--- config.mk ---
export PLATFORM = asap7
export DESIGN_NAME = goods_selector
export DESIGN_NICKNAME = d
export VERILOG_FILES = /design/src/rtl/goods_selector.sv
export SDC_FILE = /design/constraint.sdc
export NUM_CORES = 1
export LEC_CHECK = 0
export BUFFER_PORTS_ARGS = -buffer_cell BUFx2_ASAP7_75t_R
export CORE_ASPECT_RATIO = 0.75
export CORE_UTILIZATION = 35
export CORNER = BC
export DETAILED_ROUTE_END_ITERATION = 16
export HOLD_SLACK_MARGIN = 12.0
export PLACE_DENSITY = 0.55
export SYNTH_ARGS = -nofsm -noshare
export SYNTH_HDL_FRONTEND = slang
export SYNTH_SLANG_ARGS = --single-unit
--- constraint.sdc ---
# times in ps, capacitances in fF
create_clock -name clk -period 270 [get_ports clk]
set_input_delay 27 -clock clk [delete_from_list [all_inputs] [get_ports clk]]
set_output_delay 27 -clock clk [all_outputs]
set_load 2 [all_outputs]
--- src/rtl/goods_selector.sv ---
// -----------------------------------------------------------------------------
// goods_selector
//
// Product-selection front end for the vending machine. It registers the raw
// product buttons and edge-detects them, accepting one press at a time. The
// price of the pressed channel is looked up from a parameter table and
// converted to BCD for the display by a sequential shift-add-3 engine. The
// block keeps a stock counter per channel and holds the selection until
// payment/dispense reports vend completion or the user cancels.
//
// Ports
//   clk         in   system clock
//   rst         in   asynchronous reset, active-low
//   sel         in   [N_GOODS]      raw product buttons (level), bit i = channel i
//   cancel      in   user cancel, sampled synchronously
//   vend_done   in   one-cycle pulse: item delivered
//   restock     in   one-cycle pulse: reload every stock counter
//   sel_valid   out  a selection is locked (CONVERT or HOLD)
//   sel_onehot  out  [N_GOODS]      locked channel, one-hot; 0 when idle
//   price_bin   out  [PRICE_W]      locked price, binary; 0 when idle
//   price_bcd   out  [4*BCD_DIGITS] locked price, BCD; final only while bcd_valid
//   bcd_valid   out  price_bcd is final
//   reject      out  one-cycle pulse: a press was refused
//   sold_out    out  [N_GOODS]      bit i = 1 when channel i stock is 0
//   busy        out  BCD conversion in progress
// -----------------------------------------------------------------------------
module goods_selector #(
  parameter int N_GOODS    = 4,
  parameter int PRICE_W    = 8,
  parameter int BCD_DIGITS = 3,
  parameter int STOCK_W    = 4,
  parameter int INIT_STOCK = 9,
  parameter logic [N_GOODS*PRICE_W-1:0] PRICE_TABLE = {8'd10, 8'd7, 8'd5, 8'd2}
) (
  input  logic                    clk,
  input  logic                    rst,
  input  logic [N_GOODS-1:0]      sel,
  input  logic                    cancel,
  input  logic                    vend_done,
  input  logic                    restock,
  output logic                    sel_valid,
  output logic [N_GOODS-1:0]      sel_onehot,
  output logic [PRICE_W-1:0]      price_bin,
  output logic [4*BCD_DIGITS-1:0] price_bcd,
  output logic                    bcd_valid,
  output logic                    reject,
  output logic [N_GOODS-1:0]      sold_out,
  output logic                    busy
);

  localparam int BCD_W = 4 * BCD_DIGITS;
  localparam int CNT_W = $clog2(PRICE_W + 1);
  localparam logic [CNT_W-1:0]   LAST_STEP = CNT_W'(PRICE_W - 1);
  localparam logic [STOCK_W-1:0] STOCK_RELOAD = STOCK_W'(INIT_STOCK);

  typedef enum logic [1:0] {
    S_IDLE    = 2'd0,
    S_CONVERT = 2'd1,
    S_HOLD    = 2'd2
  } state_t;

  // Double-dabble correction: every digit of 5 or more gets +3 before the
  // shift. No carry leaves the top digit because table prices fit the display.
  function automatic logic [BCD_W-1:0] bcd_add3(input logic [BCD_W-1:0] d);
    logic [BCD_W-1:0] r;
    r = d;
    for (int i = 0; i < BCD_DIGITS; i++) begin
      if (d[i*4 +: 4] >= 4'd5) begin
        r[i*4 +: 4] = d[i*4 +: 4] + 4'd3;
      end
    end
    return r;
  endfunction

  // Stock decrement that sticks at zero instead of wrapping.
  function automatic logic [STOCK_W-1:0] stock_dec_sat(input logic [STOCK_W-1:0] s);
    return (s == '0) ? '0 : (s - STOCK_W'(1));
  endfunction

  state_t               r_state;
  state_t               w_state_nxt;

  logic [N_GOODS-1:0]   r_sel_q;
  logic [N_GOODS-1:0]   r_sel_prev;
  logic [1:0]           r_arm;
  logic [N_GOODS-1:0]   w_rise;
  logic                 w_rise_onehot;
  logic                 w_rise_soldout;
  logic [PRICE_W-1:0]   w_price;

  logic                 w_accept;
  logic                 w_reject;
  logic                 w_step;
  logic                 w_clear;
  logic                 w_vend;

  logic [N_GOODS-1:0]   r_sel_onehot;
  logic [PRICE_W-1:0]   r_price_bin;
  logic [PRICE_W-1:0]   r_shift;
  logic [BCD_W-1:0]     r_bcd;
  logic [BCD_W-1:0]     w_bcd_adj;
  logic [CNT_W-1:0]     r_cnt;
  logic                 r_reject;

  logic [STOCK_W-1:0]   r_stock [N_GOODS];
  logic [N_GOODS-1:0]   w_sold_out;

  // ---- input stage: button sampling and press detection ----
  // r_arm keeps press detection off until sel_prev holds a genuine sample
  // taken after reset, so a button held across reset counts as held rather
  // than as a fresh press.
  always_ff @(posedge clk or negedge rst) begin
    if (!rst) begin
      r_sel_q    <= '0;
      r_sel_prev <= '0;
      r_arm      <= 2'b00;
    end else begin
      r_sel_q    <= sel;
      r_sel_prev <= r_sel_q;
      r_arm      <= {r_arm[0], 1'b1};
    end
  end

  assign w_rise         = r_arm[1] ? (r_sel_q & ~r_sel_prev) : '0;
  assign w_rise_onehot  = (w_rise != '0) && ((w_rise & (w_rise - N_GOODS'(1))) == '0);
  assign w_rise_soldout = (w_rise & w_sold_out) != '0;

  always_comb begin
    w_price = '0;
    for (int i = 0; i < N_GOODS; i++) begin
      if (w_rise[i]) begin
        w_price = PRICE_TABLE[i*PRICE_W +: PRICE_W];
      end
    end
  end

  // ---- control: selection FSM ----
  always_ff @(posedge clk or negedge rst) begin
    if (!rst) begin
      r_state <= S_IDLE;
    end else begin
      r_state <= w_state_nxt;
    end
  end

  always_comb begin
    w_state_nxt = r_state;
    w_accept    = 1'b0;
    w_reject    = 1'b0;
    w_step      = 1'b0;
    w_clear     = 1'b0;
    w_vend      = 1'b0;
    case (r_state)
      S_IDLE: begin
        if (w_rise != '0) begin
          if (w_rise_onehot && !w_rise_soldout && !cancel) begin
            w_accept    = 1'b1;
            w_state_nxt = S_CONVERT;
          end else begin
            w_reject = 1'b1;
          end
        end
      end
      S_CONVERT: begin
        if (cancel) begin
          w_clear     = 1'b1;
          w_state_nxt = S_IDLE;
        end else begin
          w_step = 1'b1;
          if (r_cnt == LAST_STEP) begin
            w_state_nxt = S_HOLD;
          end
        end
      end
      S_HOLD: begin
        // vend_done outranks a same-cycle cancel: the item is already out.
        if (vend_done) begin
          w_vend      = 1'b1;
          w_clear     = 1'b1;
          w_state_nxt = S_IDLE;
        end else if (cancel) begin
          w_clear     = 1'b1;
          w_state_nxt = S_IDLE;
        end
      end
      default: begin
        w_clear     = 1'b1;
        w_state_nxt = S_IDLE;
      end
    endcase
  end

  // ---- datapath: selection latch and shift-add-3 conversion ----
  assign w_bcd_adj = bcd_add3(r_bcd);

  always_ff @(posedge clk or negedge rst) begin
    if (!rst) begin
      r_sel_onehot <= '0;
      r_price_bin  <= '0;
      r_shift      <= '0;
      r_bcd        <= '0;
      r_cnt        <= '0;
      r_reject     <= 1'b0;
    end else begin
      r_reject <= w_reject;
      if (w_accept) begin
        r_sel_onehot <= w_rise;
        r_price_bin  <= w_price;
        r_shift      <= w_price;
        r_bcd        <= '0;
        r_cnt        <= '0;
      end else if (w_clear) begin
        r_sel_onehot <= '0;
        r_price_bin  <= '0;
        r_shift      <= '0;
        r_bcd        <= '0;
        r_cnt        <= '0;
      end else if (w_step) begin
        // Corrected digits shift left; the next price bit (MSB first) enters.
        r_bcd   <= {w_bcd_adj[BCD_W-2:0], r_shift[PRICE_W-1]};
        r_shift <= {r_shift[PRICE_W-2:0], 1'b0};
        r_cnt   <= r_cnt + CNT_W'(1);
      end
    end
  end

  // ---- stock counters ----
  // Restock overrides a same-cycle vend so the counters always land on the
  // reload value.
  always_ff @(posedge clk or negedge rst) begin
    if (!rst) begin
      for (int i = 0; i < N_GOODS; i++) begin
        r_stock[i] <= STOCK_RELOAD;
      end
    end else begin
      for (int i = 0; i < N_GOODS; i++) begin
        if (restock) begin
          r_stock[i] <= STOCK_RELOAD;
        end else if (w_vend && r_sel_onehot[i]) begin
          r_stock[i] <= stock_dec_sat(r_stock[i]);
        end
      end
    end
  end

  always_comb begin
    w_sold_out = '0;
    for (int i = 0; i < N_GOODS; i++) begin
      w_sold_out[i] = (r_stock[i] == '0);
    end
  end

  // ---- outputs ----
  assign sel_valid  = (r_state == S_CONVERT) || (r_state == S_HOLD);
  assign busy       = (r_state == S_CONVERT);
  assign bcd_valid  = (r_state == S_HOLD);
  assign sel_onehot = r_sel_onehot;
  assign price_bin  = r_price_bin;
  assign price_bcd  = r_bcd;
  assign reject     = r_reject;
  assign sold_out   = w_sold_out;

endmodule

# [Word-level counts from Yosys, hierarchy flattened]
# Cells that the tools add are included.
[totals] reg_bits=65 in_bits=9 output_inout_bits=32 word_cells=115
[op_classes] n_addsub=9 n_lt_le_gt_ge=3 n_eq_ne=7 n_mux=53 bitwise=4 reduce_logical=25
[ops] operator="$mux 4" count=20
[ops] operator="$mux 8" count=8
[ops] operator="$mux 12" count=3
[ops] operator="$logic_not 4->1" count=5
[ops] operator="$sub 4x1->4 const B" count=5
[ops] operator="$mux 2" count=7
[ops] operator="$and 4x4->4" count=3
[ops] operator="$ge 4x3->1 const B" count=3
[ops] operator="$mux 1" count=12
[ops] operator="$reduce_bool 2->1" count=5
[ops] operator="$add 4x2->4 const B" count=2
[ops] operator="$reduce_bool 4->1" count=2
[ops] operator="$logic_and 1x1->1" count=7
[ops] operator="$pmux 2 s3" count=1
[ops] operator="$add 4x1->4 const B" count=1
[ops] operator="$eq 4x3->1 const B" count=1
[ops] operator="$ne 2x2->1 const B" count=2
[ops] operator="$not 4->4" count=1
[ops] operator="$reduce_and 4->1" count=1
[ops] operator="$add 3x2->3 const B" count=1
[ops] operator="$mux 3" count=1
[ops] operator="$ne 3x2->1 const B" count=1
[ops] operator="$ne 3x3->1 const B" count=1
[ops] operator="$pmux 1 s3" count=1
[ops] operator="6 further kinds" count=7

# [Longest topological paths before layout]
# Gate-level depths: netlist of run 1.
[logic_depth] word_depth=13 ltp_mapped=7

# [Worst setup path before layout of run 1]
# No wires, ideal clock.
[synth_timing] path_type="reg-to-reg" start="register r_arm[1]" end="register r_bcd[3] (netlist: price_bcd[3])" setup_ps=14.8 arrival_time_ps=204.6 setup_slack_ps=50.5 stages_incl_launch_ff=8 n_path_buf=1 synth_period_minus_slack_ps=219.5 path_cell_list="DFFASRHQNx1 > NOR2x2 > AO32x2 > OR3x1 > NAND3x1 > OA211x2 > BUFx6f > AO221x2"
[synth_between] elab_chain_cells=11 word_cells_on_any_way=16 classes_between="1 x add/sub; 5 x mux; 2 x bitwise; 8 x reduce/logical"
[synth_lines] item="from (decl)" line_no="85" text="logic [1:0] r_arm;"
[synth_lines] item="from (signal assigned)" line_no="120" text="r_arm <= {r_arm[0], 1'b1};"
[synth_lines] item="$mux 4 *" line_no="124" text="assign w_rise = r_arm[1] ? (r_sel_q & ~r_sel_prev) : '0;"
[synth_lines] item="$sub 4x1->4" line_no="125" text="assign w_rise_onehot = (w_rise != '0) && ((w_rise & (w_rise - N_GOODS'(1))) == '0);"
[synth_lines] item="$and 4x4->4" line_no="125"
[synth_lines] item="$logic_not 4->1" line_no="125"
[synth_lines] item="$logic_and 1x1->1" line_no="125"
[synth_lines] item="$logic_and 1x1->1 (2 in series)" line_no="156" text="if (w_rise_onehot && !w_rise_soldout && !cancel) begin"
[synth_lines] item="$mux 1" line_no="156"
[synth_lines] item="$mux 1 *" line_no="155" text="if (w_rise != '0) begin"
[synth_lines] item="$mux 1 *" line_no="153" text="case (r_state)"
[synth_lines] item="$reduce_bool 3->1 (no line) or $mux 12 (tied branches)"
[synth_lines] item="to (signal assigned)" line_no="220" text="r_bcd <= {w_bcd_adj[BCD_W-2:0], r_shift[PRICE_W-1]};"
[synth_lines] item="to (decl)" line_no="100" text="logic [BCD_W-1:0] r_bcd;"
# Mark *: on every way between the ends. The rest lies on a longest branch, timed or not.
# A chain may end at the register's enable or synchronous reset.

# [Final worst setup path of run 1]
[layout_timing] start="register r_arm[1]" end="register r_shift[6]"
[layout_between] elab_chain_cells=11 word_cells_on_any_way=18 classes_between="1 x add/sub; 7 x mux; 2 x bitwise; 8 x reduce/logical"
[layout_lines] item="$mux 4 *" line_no="124"
[layout_lines] item="$sub 4x1->4" line_no="125"
[layout_lines] item="$and 4x4->4" line_no="125"
[layout_lines] item="$logic_not 4->1" line_no="125"
[layout_lines] item="$logic_and 1x1->1" line_no="125"
[layout_lines] item="$logic_and 1x1->1 (2 in series)" line_no="156"
[layout_lines] item="$mux 1" line_no="156"
[layout_lines] item="$mux 1" line_no="155"
[layout_lines] item="$mux 1" line_no="153"
[layout_lines] item="$reduce_bool 3->1 (no line) or $mux 8 (tied branches)"
[layout_lines] item="to (signal assigned)" line_no="209" text="r_shift <= w_price;"
[layout_lines] item="to (signal assigned)" line_no="221" text="r_shift <= {r_shift[PRICE_W-2:0], 1'b0};"
[layout_lines] item="to (decl)" line_no="99" text="logic [PRICE_W-1:0] r_shift;"
# Marks and branches as above.

==> impl_metrics.py, run 1 <==
metrics = {
    "timing": {
        "skew_ps": 3.31,
        "worst_slew_pin_slew_ps": 146,
        "slew_headroom": 0.545,
        "maxSlewViolCount": 0,
        "rsz0062_at_grt": "false",
        "setup_tns_ps": 0,
        "setup_violations": 0,
        "final_hold_viol_count": 0,
        "min_period_ps": 249,
        "finalCritPeriodShare": 0.921,
        "fmaxAchievable_mhz": 4020,
    },
    "clock_network": {
        "clk_path_buf_depth": 2,
        "root_buffer": "BUFx4",
        "clock_sinks": 59,
        "ctsHtreeMaxLevel": 3,
        "cts_inserted_buffers": 9,
        "cts_setup_buffers": 0,
        "postCtsResizedCells": 0,
        "cts.clk_slew.worst_paths_ps": 16,
        "clock_latency_ps": 46,
        "postCtsHoldBufs": 15,
        "cts_tree": "done",
    },
    "detailed_routing": {
        "drt_pass1_iterations": 3,
        "vias": 3114,
        "drt-initial-drc-count": 37,
        "drtAntennaViolNets": 0,
        "drc": 0,
        "routed_wl_um": 844,
        "wl_per_cell_um": 1.73,
        "avgViaCountPerCell": 6.38,
    },
    "synthesis": {
        "yosysMostFrequentCell": "DFFASRHQNx1",
        "synth-seq-cells": 59,
        "netlist_instances": 296,
        "yosys-top-cells-area": "DFFASRHQNx1, AND3x1, AO21x1",
        "synth-async-reset-ratio": 1.00,
        "synth_flop_cell": "DFFASRHQNx1",
        "yosys_warnings": 1,
        "synth_top_area_frac": 0.512,
        "syn_area_per_cell_um2": 0.148,
        "synth_commonest_cells": "DFFASRHQNx1, INVx1, AND3x1, AO21x1, NAND2x1",
        "synth_cell_types": 32,
        "yosys.area.top_type": "DFFASRHQNx1",
        "synth.yosys.seq_area_share": 0.512,
        "synth_area_um2": 43.7,
    },
    "critical_path": {
        "ff2ff_setup_slack_ps": 21,
        "critPathCaptureType": "register",
        "cp_data_arrival_time_ps": 279,
        "worstSetupPathType": "reg2reg",
        "path_max_fanout": 10,
        "crit_family": "compound AO/OA/AOI/OAI gates",
        "crit_slowest_cell": "DFFASRHQNx1",
        "max_stage_delay_ps": 53,
        "worstPathCellList": "NOR2x2 -> AO32x2 -> OR3x1 -> AND3x1 -> AO21x1 -> OAI22x1",
        "required_ps": 300,
        "start_kind": "register",
        "crit_buf_inv": 0,
    },
    "power_and_ir_drop": {
        "p_seq_frac": 0.410,
        "pwr_density_cell_nw_per_um2": 15200,
        "clockPowerShare": 0.337,
        "comb_power_share": 0.254,
        "finalPower_w": 0.000810,
        "swShare": 0.354,
        "cell_internal_pwr_w": 0.000524,
        "p_leak_nw": 25.3,
        "total_switching_power_w": 0.000287,
        "ir_drop_v": 0.00372,
    },
    "global_routing": {
        "busiest_layer": "M2",
        "grt_pass1_vias": 2844,
        "grtUsageTotal": 0.0615,
        "m2_usage": 0.146,
        "grt.overflow.total": 0,
        "grt.m4_usage": 0.0250,
        "grt_use_m3": 0.113,
        "grt_pass1_wl_um": 1370,
        "grt_max_degree": 41,
    },
    "die": {
        "die_area_um2": 174,
        "initial_core_util": 0.360,
        "rows": 35,
        "core_um2": 121,
        "io_pins": 41,
        "die_w_um": 14.9,
        "die_h_um": 11.7,
    },
    "placed_design": {
        "post-dp-hpwl_um": 609,
        "io_buffers": 36,
        "routabilityCongestion": 0.553,
    },
    "outcome": {
        "outcome": "finished, final reports clean",
    },
    "run": {
        "drv_cap": 0,
    },
    "layout": {
        "drive_above_1_share": 0.287,
        "antennaDiodeCount": 0,
        "syn2layout_area_growth_pct": 22.1,
        "fin_nets": 422,
        "fillCellCount": 644,
    },
    "hold_path": {
        "hp-class": "in2async",
    },
}
-- cell families after synthesis --
logic type                Yosys count  synth area share
DFF                                59             0.512
buffers and inverters              56            0.0677
other                               2           0.00200
and+or+nand+nor                    98             0.206
xor gates and xnor gates            4            0.0147
AOI/OAI and AO/OA                  77             0.198
-- placed cells by master (no fill, tap or decap), drive strengths merged, types with 2 or more instances in the layout --
master,instances
AND3,25
OR3,11
AO21,25
OAI21,4
AOI211,3
OR2,8
AOI22,2
NAND2,18
OAI22,5
AOI21,8
BUF,67
NOR2,11
XNOR2,4
OA211,7
TIEHI,60
AND4,10
AO221,3
AO32,12
AND2,12
OA21,8
INV,49
TIELO,4
DFFASRHQN,59
-- cell type report --
cell class                      instances  area, um2  area share
Clock buffer                           11       1.39      0.0260
Clock inverter                          5      0.408     0.00765
Inverter                               44       1.94      0.0363
Multi-Input combinational cell        179       18.3       0.343
Sequential cell                        59       22.4       0.419
Tap cell                               70       2.04      0.0383
Tie cell                               64       2.80      0.0525
Timing Repair Buffer                   56       4.13      0.0773
-- stage by stage --
step                instances  utilization  worst slack, ps  hold WS [ps]  instance area, um2
finish                    488        0.439             21.4          12.5                53.3
global route              488        0.439             13.4          12.2                53.3
CTS                       486        0.438             21.3          12.0                53.2
detailed placement        455        0.414             24.4          28.1                50.3
global placement          455        0.414             28.4          28.1                50.3
floorplan                 358            -             50.5          1.21                46.4
-- registers in the layout, summed over array words and instances (netlist names), 3 cells and up --
name	flops
r_sel_prev	4
r_stock	16
r_cnt	4
price_bcd	12
r_shift	8
r_sel_q	4
sel_onehot	3
price_bin	3
-- power by group through the flow --
stage               clock (W)  combinational, W  sequential, W
finish               0.000273          0.000206       0.000332
global route         0.000288          0.000218       0.000335
floorplan                   0          0.000164       0.000330
global placement            0          0.000200       0.000338
detailed placement          0          0.000201       0.000338
CTS                  0.000278          0.000206       0.000332
-- layer usage --
metal / wire, um / part of all wire
M2: 358 / 0.42
M3: 395 / 0.47
M4: 59 / 0.070
M5: 31 / 0.037
M6: 0 / 0
M7: 0 / 0
-- worst paths after layout --
| path | endpoint | depth (start not counted) | start |
|---|---|---|---|
| max | r_shift[6] | 6 | r_arm[1] |
| min | price_bcd[9] | 2 | rst |
| max reg2reg | r_shift[6] | 6 | r_arm[1] |
| min reg2reg | r_arm[1] | 1 | r_arm[0] |
| max in group asynchronous | r_sel_q[0] | 3 | rst |
| min in group clk | r_state[1] | 3 | vend_done |
No activity file was read; power rests on OpenSTA's default activity.
==> run 2: changes to the inputs <==
CTS_BUF_LIST = BUFx16f_ASAP7_75t_R   (was unset)
==> impl_metrics.py, run 2 (synthesis results as in run 1) <==
metrics = {
    "timing": {
        "holdWs_ps": 10.9,
        "rsz0062_at_grt": "false",
        "skew_ps": 2.63,
        "min_period_ps": 249,
        "fmaxAchievable_mhz": 4020,
        "worst_slew_pin_slew_ps": 153,
        "final_hold_viol_count": 0,
        "finalCritPeriodShare": 0.922,
        "slew_headroom": 0.522,
        "maxSlewViolCount": 0,
        "setup_violations": 0,
        "setup_tns_ps": 0,
    },
    "clock_network": {
        "clock_latency_ps": 37,
        "cts_inserted_buffers": 9,
        "clock_sinks": 59,
        "cts_tree": "done",
        "clk_path_buf_depth": 2,
        "root_buffer": "BUFx16f",
        "ctsHtreeMaxLevel": 3,
        "cts.clk_slew.worst_paths_ps": 8,
        "postCtsResizedCells": 0,
    },
    "placed_design": {
        "post-dp-hpwl_um": 609,
        "routabilityCongestion": 0.553,
        "io_buffers": 36,
        "place_area_um2": 50.3,
    },
    "detailed_routing": {
        "vias": 3097,
        "drtAntennaViolNets": 0,
        "routed_wl_um": 843,
        "drt_pass1_iterations": 4,
        "avgViaCountPerCell": 6.40,
        "drt-initial-drc-count": 36,
        "wl_per_cell_um": 1.74,
        "drc": 0,
    },
    "hold_path": {
        "hp-class": "in2async",
    },
    "power_and_ir_drop": {
        "total_switching_power_w": 0.000323,
        "comb_power_share": 0.200,
        "pwr_density_cell_nw_per_um2": 18700,
        "finalPower_w": 0.00102,
        "clockPowerShare": 0.473,
        "swShare": 0.316,
        "p_seq_frac": 0.327,
        "p_leak_nw": 27.0,
        "cell_internal_pwr_w": 0.000700,
        "ir_drop_v": 0.00530,
    },
    "global_routing": {
        "grt_pass1_vias": 2837,
        "grt_pass1_wl_um": 1380,
        "grt_max_degree": 41,
        "grtUsageTotal": 0.0623,
        "grt.overflow.total": 0,
    },
    "layout": {
        "fin_nets": 418,
        "syn2layout_area_growth_pct": 25.1,
        "fillCellCount": 645,
        "antennaDiodeCount": 0,
        "final_common_cell": "TIEHIx1",
        "final_cell_mix": "TIEHIx1, DFFASRHQNx1, BUFx2",
        "drive_above_1_share": 0.280,
        "fin_area_um2": 54.7,
        "largest_reg_flops": 16,
        "top_register": "r_stock",
    },
    "critical_path": {
        "critPathCaptureType": "register",
        "cp_data_arrival_time_ps": 268,
        "start_kind": "register",
        "required_ps": 290,
        "worstSetupPathType": "reg2reg",
        "path_max_fanout": 10,
    },
    "die": {
        "die_h_um": 11.7,
        "io_pins": 41,
        "core_um2": 121,
        "die_w_um": 14.9,
        "rows": 35,
        "die_area_um2": 174,
        "initial_core_util": 0.360,
    },
    "run": {
        "drv_cap": 0,
    },
    "outcome": {
        "outcome": "finished, final reports clean",
    },
}
[run 2: worst paths after layout]
path / start / slack [ps] / endpoint / cells past startpoint
max: r_arm[1] / 21 / r_shift[6] / 6
min: rst / 11 / price_bcd[11] / 1
max reg2reg: r_arm[1] / 21 / r_shift[6] / 6
min reg2reg: r_arm[0] / 31 / r_arm[1] / 1
max in group asynchronous: rst / 182 / r_sel_q[0] / 2
min in group clk: vend_done / 25 / r_state[1] / 3
[run 2: stage by stage]
stage           util  instances  setup WS, ps
2_1_floorplan      -        358          50.5
3_3_place_gp   0.414        455          28.4
3_5_place_dp   0.414        455          24.4
4_1_cts        0.450        484          21.0
5_1_grt        0.450        484          13.6
6_report       0.450        484          21.2
[run 2: power by group through the flow]
stage | sequential, W | clock (W) | combinational, W
3_5_place_dp | 0.000338 | 0 | 0.000201
4_1_cts | 0.000335 | 0.000490 | 0.000205
5_1_grt | 0.000338 | 0.000500 | 0.000217
3_3_place_gp | 0.000338 | 0 | 0.000200
2_1_floorplan | 0.000330 | 0 | 0.000164
6_report | 0.000334 | 0.000484 | 0.000204
[run 2: cell type report]
| cell class | instances | area, um2 | share of cell area |
|---|---|---|---|
| inverter | 44 | 1.94 | 0.0355 |
| tap | 70 | 2.04 | 0.0373 |
| tie | 64 | 2.80 | 0.0512 |
| clock inverter | 7 | 0.525 | 0.00960 |
| timing repair buffer | 52 | 3.83 | 0.0701 |
| clock buffer | 9 | 2.89 | 0.0528 |
| multi-input combinational | 179 | 18.3 | 0.334 |
| sequential | 59 | 22.4 | 0.409 |
[run 2: what timing repair did]
item / CTS / global route
hold endpoints to repair: 6 / 0
hold buffers: 13 / 0
setup buffers: 0 / 0
[run 2: routing by layer]
| metal | GRT usage | vias up | routed length [um] |
|---|---|---|---|
| M5 | 0.0263 | 0 | 37 |
| M6 | 0 | 0 | 0 |
| M7 | 0 | - | 0 |
| M4 | 0.0236 | 41 | 58 |
| M2 | 0.149 | 1743 | 365 |
| M3 | 0.109 | 134 | 382 |
| M1 | - | 1179 | - |
[run 2: worst max-delay path: stages, from the launching register on]
cell	delay (ps)
DFFASRHQNx1	51
NOR2x2	18
AO32x2	34
OR3x1	28
AND3x1	25
AO21x1	51
OAI22x1	22
==> run 3: changes to the inputs <==
ABC_AREA = 1   (was unset)
clock period = 300 ps   (was 270 ps; I/O delays follow)
==> impl_metrics.py, run 3 <==
metrics = {
    "timing": {
        "rsz0062_at_grt": "false",
        "setup_violations": 0,
        "finalCritPeriodShare": 0.823,
        "finalWorstSetupSlack_ps": 53.2,
        "fmaxAchievable_mhz": 4050,
        "maxSlewViolCount": 0,
        "skew_ps": 5.03,
        "worst_slew_pin_slew_ps": 118,
        "slew_headroom": 0.631,
        "min_period_ps": 247,
        "final_hold_viol_count": 0,
        "setup_tns_ps": 0,
    },
    "layout": {
        "largest_reg_flops": 16,
        "drive_above_1_share": 0.286,
        "fin_nets": 430,
        "antennaDiodeCount": 0,
        "fin_area_um2": 57.7,
        "final_cell_mix": "TIEHIx1, DFFASRHQNx1, INVx1",
        "top_register": "r_stock",
        "final_common_cell": "TIEHIx1",
        "syn2layout_area_growth_pct": 23.2,
    },
    "synthesis": {
        "yosysMostFrequentCell": "DFFASRHQNx1",
        "synth.yosys.seq_area_share": 0.477,
        "yosys.area.top_type": "DFFASRHQNx1",
        "syn_area_per_cell_um2": 0.151,
        "synth_flop_cell": "DFFASRHQNx1",
        "synth_cell_types": 36,
        "synth_top_area_frac": 0.477,
        "synth_commonest_cells": "DFFASRHQNx1, INVx1, NOR2x1, OAI22x1, NAND2x1",
        "synth-seq-cells": 59,
        "yosys_warnings": 1,
        "netlist_instances": 311,
        "synth_area_um2": 46.8,
        "synth-async-reset-ratio": 1.00,
        "yosys-top-cells-area": "DFFASRHQNx1, OAI22x1, INVx1",
    },
    "placed_design": {
        "dp_slack_ps": 57.5,
        "routabilityCongestion": 0.522,
        "post-dp-hpwl_um": 619,
        "place_area_um2": 53.7,
        "io_buffers": 36,
    },
    "critical_path": {
        "path_max_fanout": 11,
        "critPathCaptureType": "register",
        "start_kind": "register",
        "worstSetupPathType": "reg2reg",
        "cp_common_cell": "NAND2x2",
        "cp_data_arrival_time_ps": 266,
        "worstPathCellList": "INVx3 -> NAND3x1 -> NAND2x2 -> XOR2x1 -> NOR2x2 -> NAND3x2 -> NAND2x2 -> OAI22x1",
        "crit_slowest_cell": "DFFASRHQNx1",
        "required_ps": 320,
        "max_stage_delay_ps": 60,
    },
    "global_routing": {
        "grt_use_m3": 0.104,
        "grt_max_degree": 32,
        "grt_pass1_vias": 2902,
        "grt_pass1_wl_um": 1380,
        "grt.m4_usage": 0.0231,
        "grt.overflow.total": 0,
        "busiest_layer": "M2",
        "m2_usage": 0.139,
        "grtUsageTotal": 0.0578,
    },
    "clock_network": {
        "cts_tree": "done",
        "postCtsHoldBufs": 9,
        "clk_path_buf_depth": 2,
        "postCtsResizedCells": 0,
        "clock_latency_ps": 39,
        "cts.clk_slew.worst_paths_ps": 9,
        "cts_inserted_buffers": 9,
        "root_buffer": "BUFx16f",
        "clock_sinks": 59,
        "ctsHtreeMaxLevel": 3,
        "cts_setup_buffers": 0,
    },
    "power_and_ir_drop": {
        "p_leak_nw": 28.8,
        "ir_drop_v": 0.00470,
        "finalPower_w": 0.000803,
        "pwr_density_cell_nw_per_um2": 13900,
    },
    "die": {
        "rows": 36,
        "die_h_um": 12.0,
        "die_w_um": 15.4,
        "core_um2": 129,
        "io_pins": 41,
        "die_area_um2": 185,
        "initial_core_util": 0.363,
    },
    "detailed_routing": {
        "drt_pass1_iterations": 2,
        "wl_m2_um": 356,
        "drtAntennaViolNets": 0,
        "wl_m3_um": 372,
        "avgViaCountPerCell": 6.06,
        "wl_per_cell_um": 1.63,
        "wl_m4_um": 53,
        "drc": 0,
        "routed_wl_um": 811,
        "vias": 3020,
        "drt-initial-drc-count": 85,
    },
    "run": {
        "drv_cap": 0,
    },
    "outcome": {
        "outcome": "finished, final reports clean",
    },
    "hold_path": {
        "hp-class": "in2reg",
    },
}
run 3: cell count changes in the layout (fill, tap and decap cells not counted), sizes merged, moves of 5 or more:
cell	before	now
AND3	25	13
NOR2	11	25
AOI21	8	14
OAI22	5	19
OR2	8	1
AO32	12	7
OAI21	4	15
AND4	10	0
XOR2	0	12
OR3	11	1
BUF	61	56
INV	51	69
AO21	25	15
run 3: layout make-up:
type	count	area (um2)
Multi-Input combinational cell	178	20.6
Sequential cell	59	22.4
Inverter	62	2.90
Tap cell	72	2.10
Timing Repair Buffer	47	3.57
Clock buffer	9	2.89
Clock inverter	7	0.452
Tie cell	64	2.80
Fill cell	647	71.4
run 3: critical path: cells and delay by family, from the launching register on:
family / cells / cell delay (ps)
AOI/OAI and AO/OA: 1 / 13
xor gates and xnor gates: 1 / 24
buffers and inverters: 1 / 17
DFF: 1 / 60
and+or+nand+nor: 5 / 109
run 3: final timing paths:
kind / startpoint / to / slack (ps) / depth (start not counted)
max reg2reg: r_arm[1] / sel_onehot[1] / 53 / 8
max in group asynchronous: rst / r_stock[8] / 217 / 3
max: r_arm[1] / sel_onehot[1] / 53 / 8
min reg2reg: r_arm[0] / r_arm[1] / 29 / 1
min in group asynchronous: rst / r_sel_prev[2] / 20 / 2
min: sel[2] / r_sel_q[2] / 14 / 3
run 3: per-stage QoR:
stage          hold slack (ps)  utilization  cells
6_report                  13.7        0.447    498
5_1_grt                   12.4        0.447    498
4_1_cts                   12.5        0.447    498
3_5_place_dp              31.1        0.416    473
3_3_place_gp              31.1        0.416    473
2_1_floorplan             4.21            -    373
run 3: power breakdown:
part,switching (W),leakage (nW),internal [W]
logic,0.0000915,19.2,0.0000461
registers,0.0000149,6.38,0.000225
clock network,0.000145,3.21,0.000280
run 3: cell families after synthesis:
| kind of cell | Yosys count | share of synthesized area |
|---|---|---|
| DFF | 59 | 0.477 |
| other | 2 | 0.00187 |
| xor gates and xnor gates | 15 | 0.0517 |
| buffers and inverters | 72 | 0.0806 |
| and+or+nand+nor | 78 | 0.176 |
| AOI/OAI and AO/OA | 85 | 0.213 |
run 3: layer usage:
| layer | vias to the layer above | part of all wire |
|---|---|---|
| M3 | 113 | 0.46 |
| M7 | - | 0 |
| M1 | 1158 | - |
| M5 | 0 | 0.035 |
| M2 | 1715 | 0.44 |
| M6 | 0 | 0 |
| M4 | 34 | 0.065 |
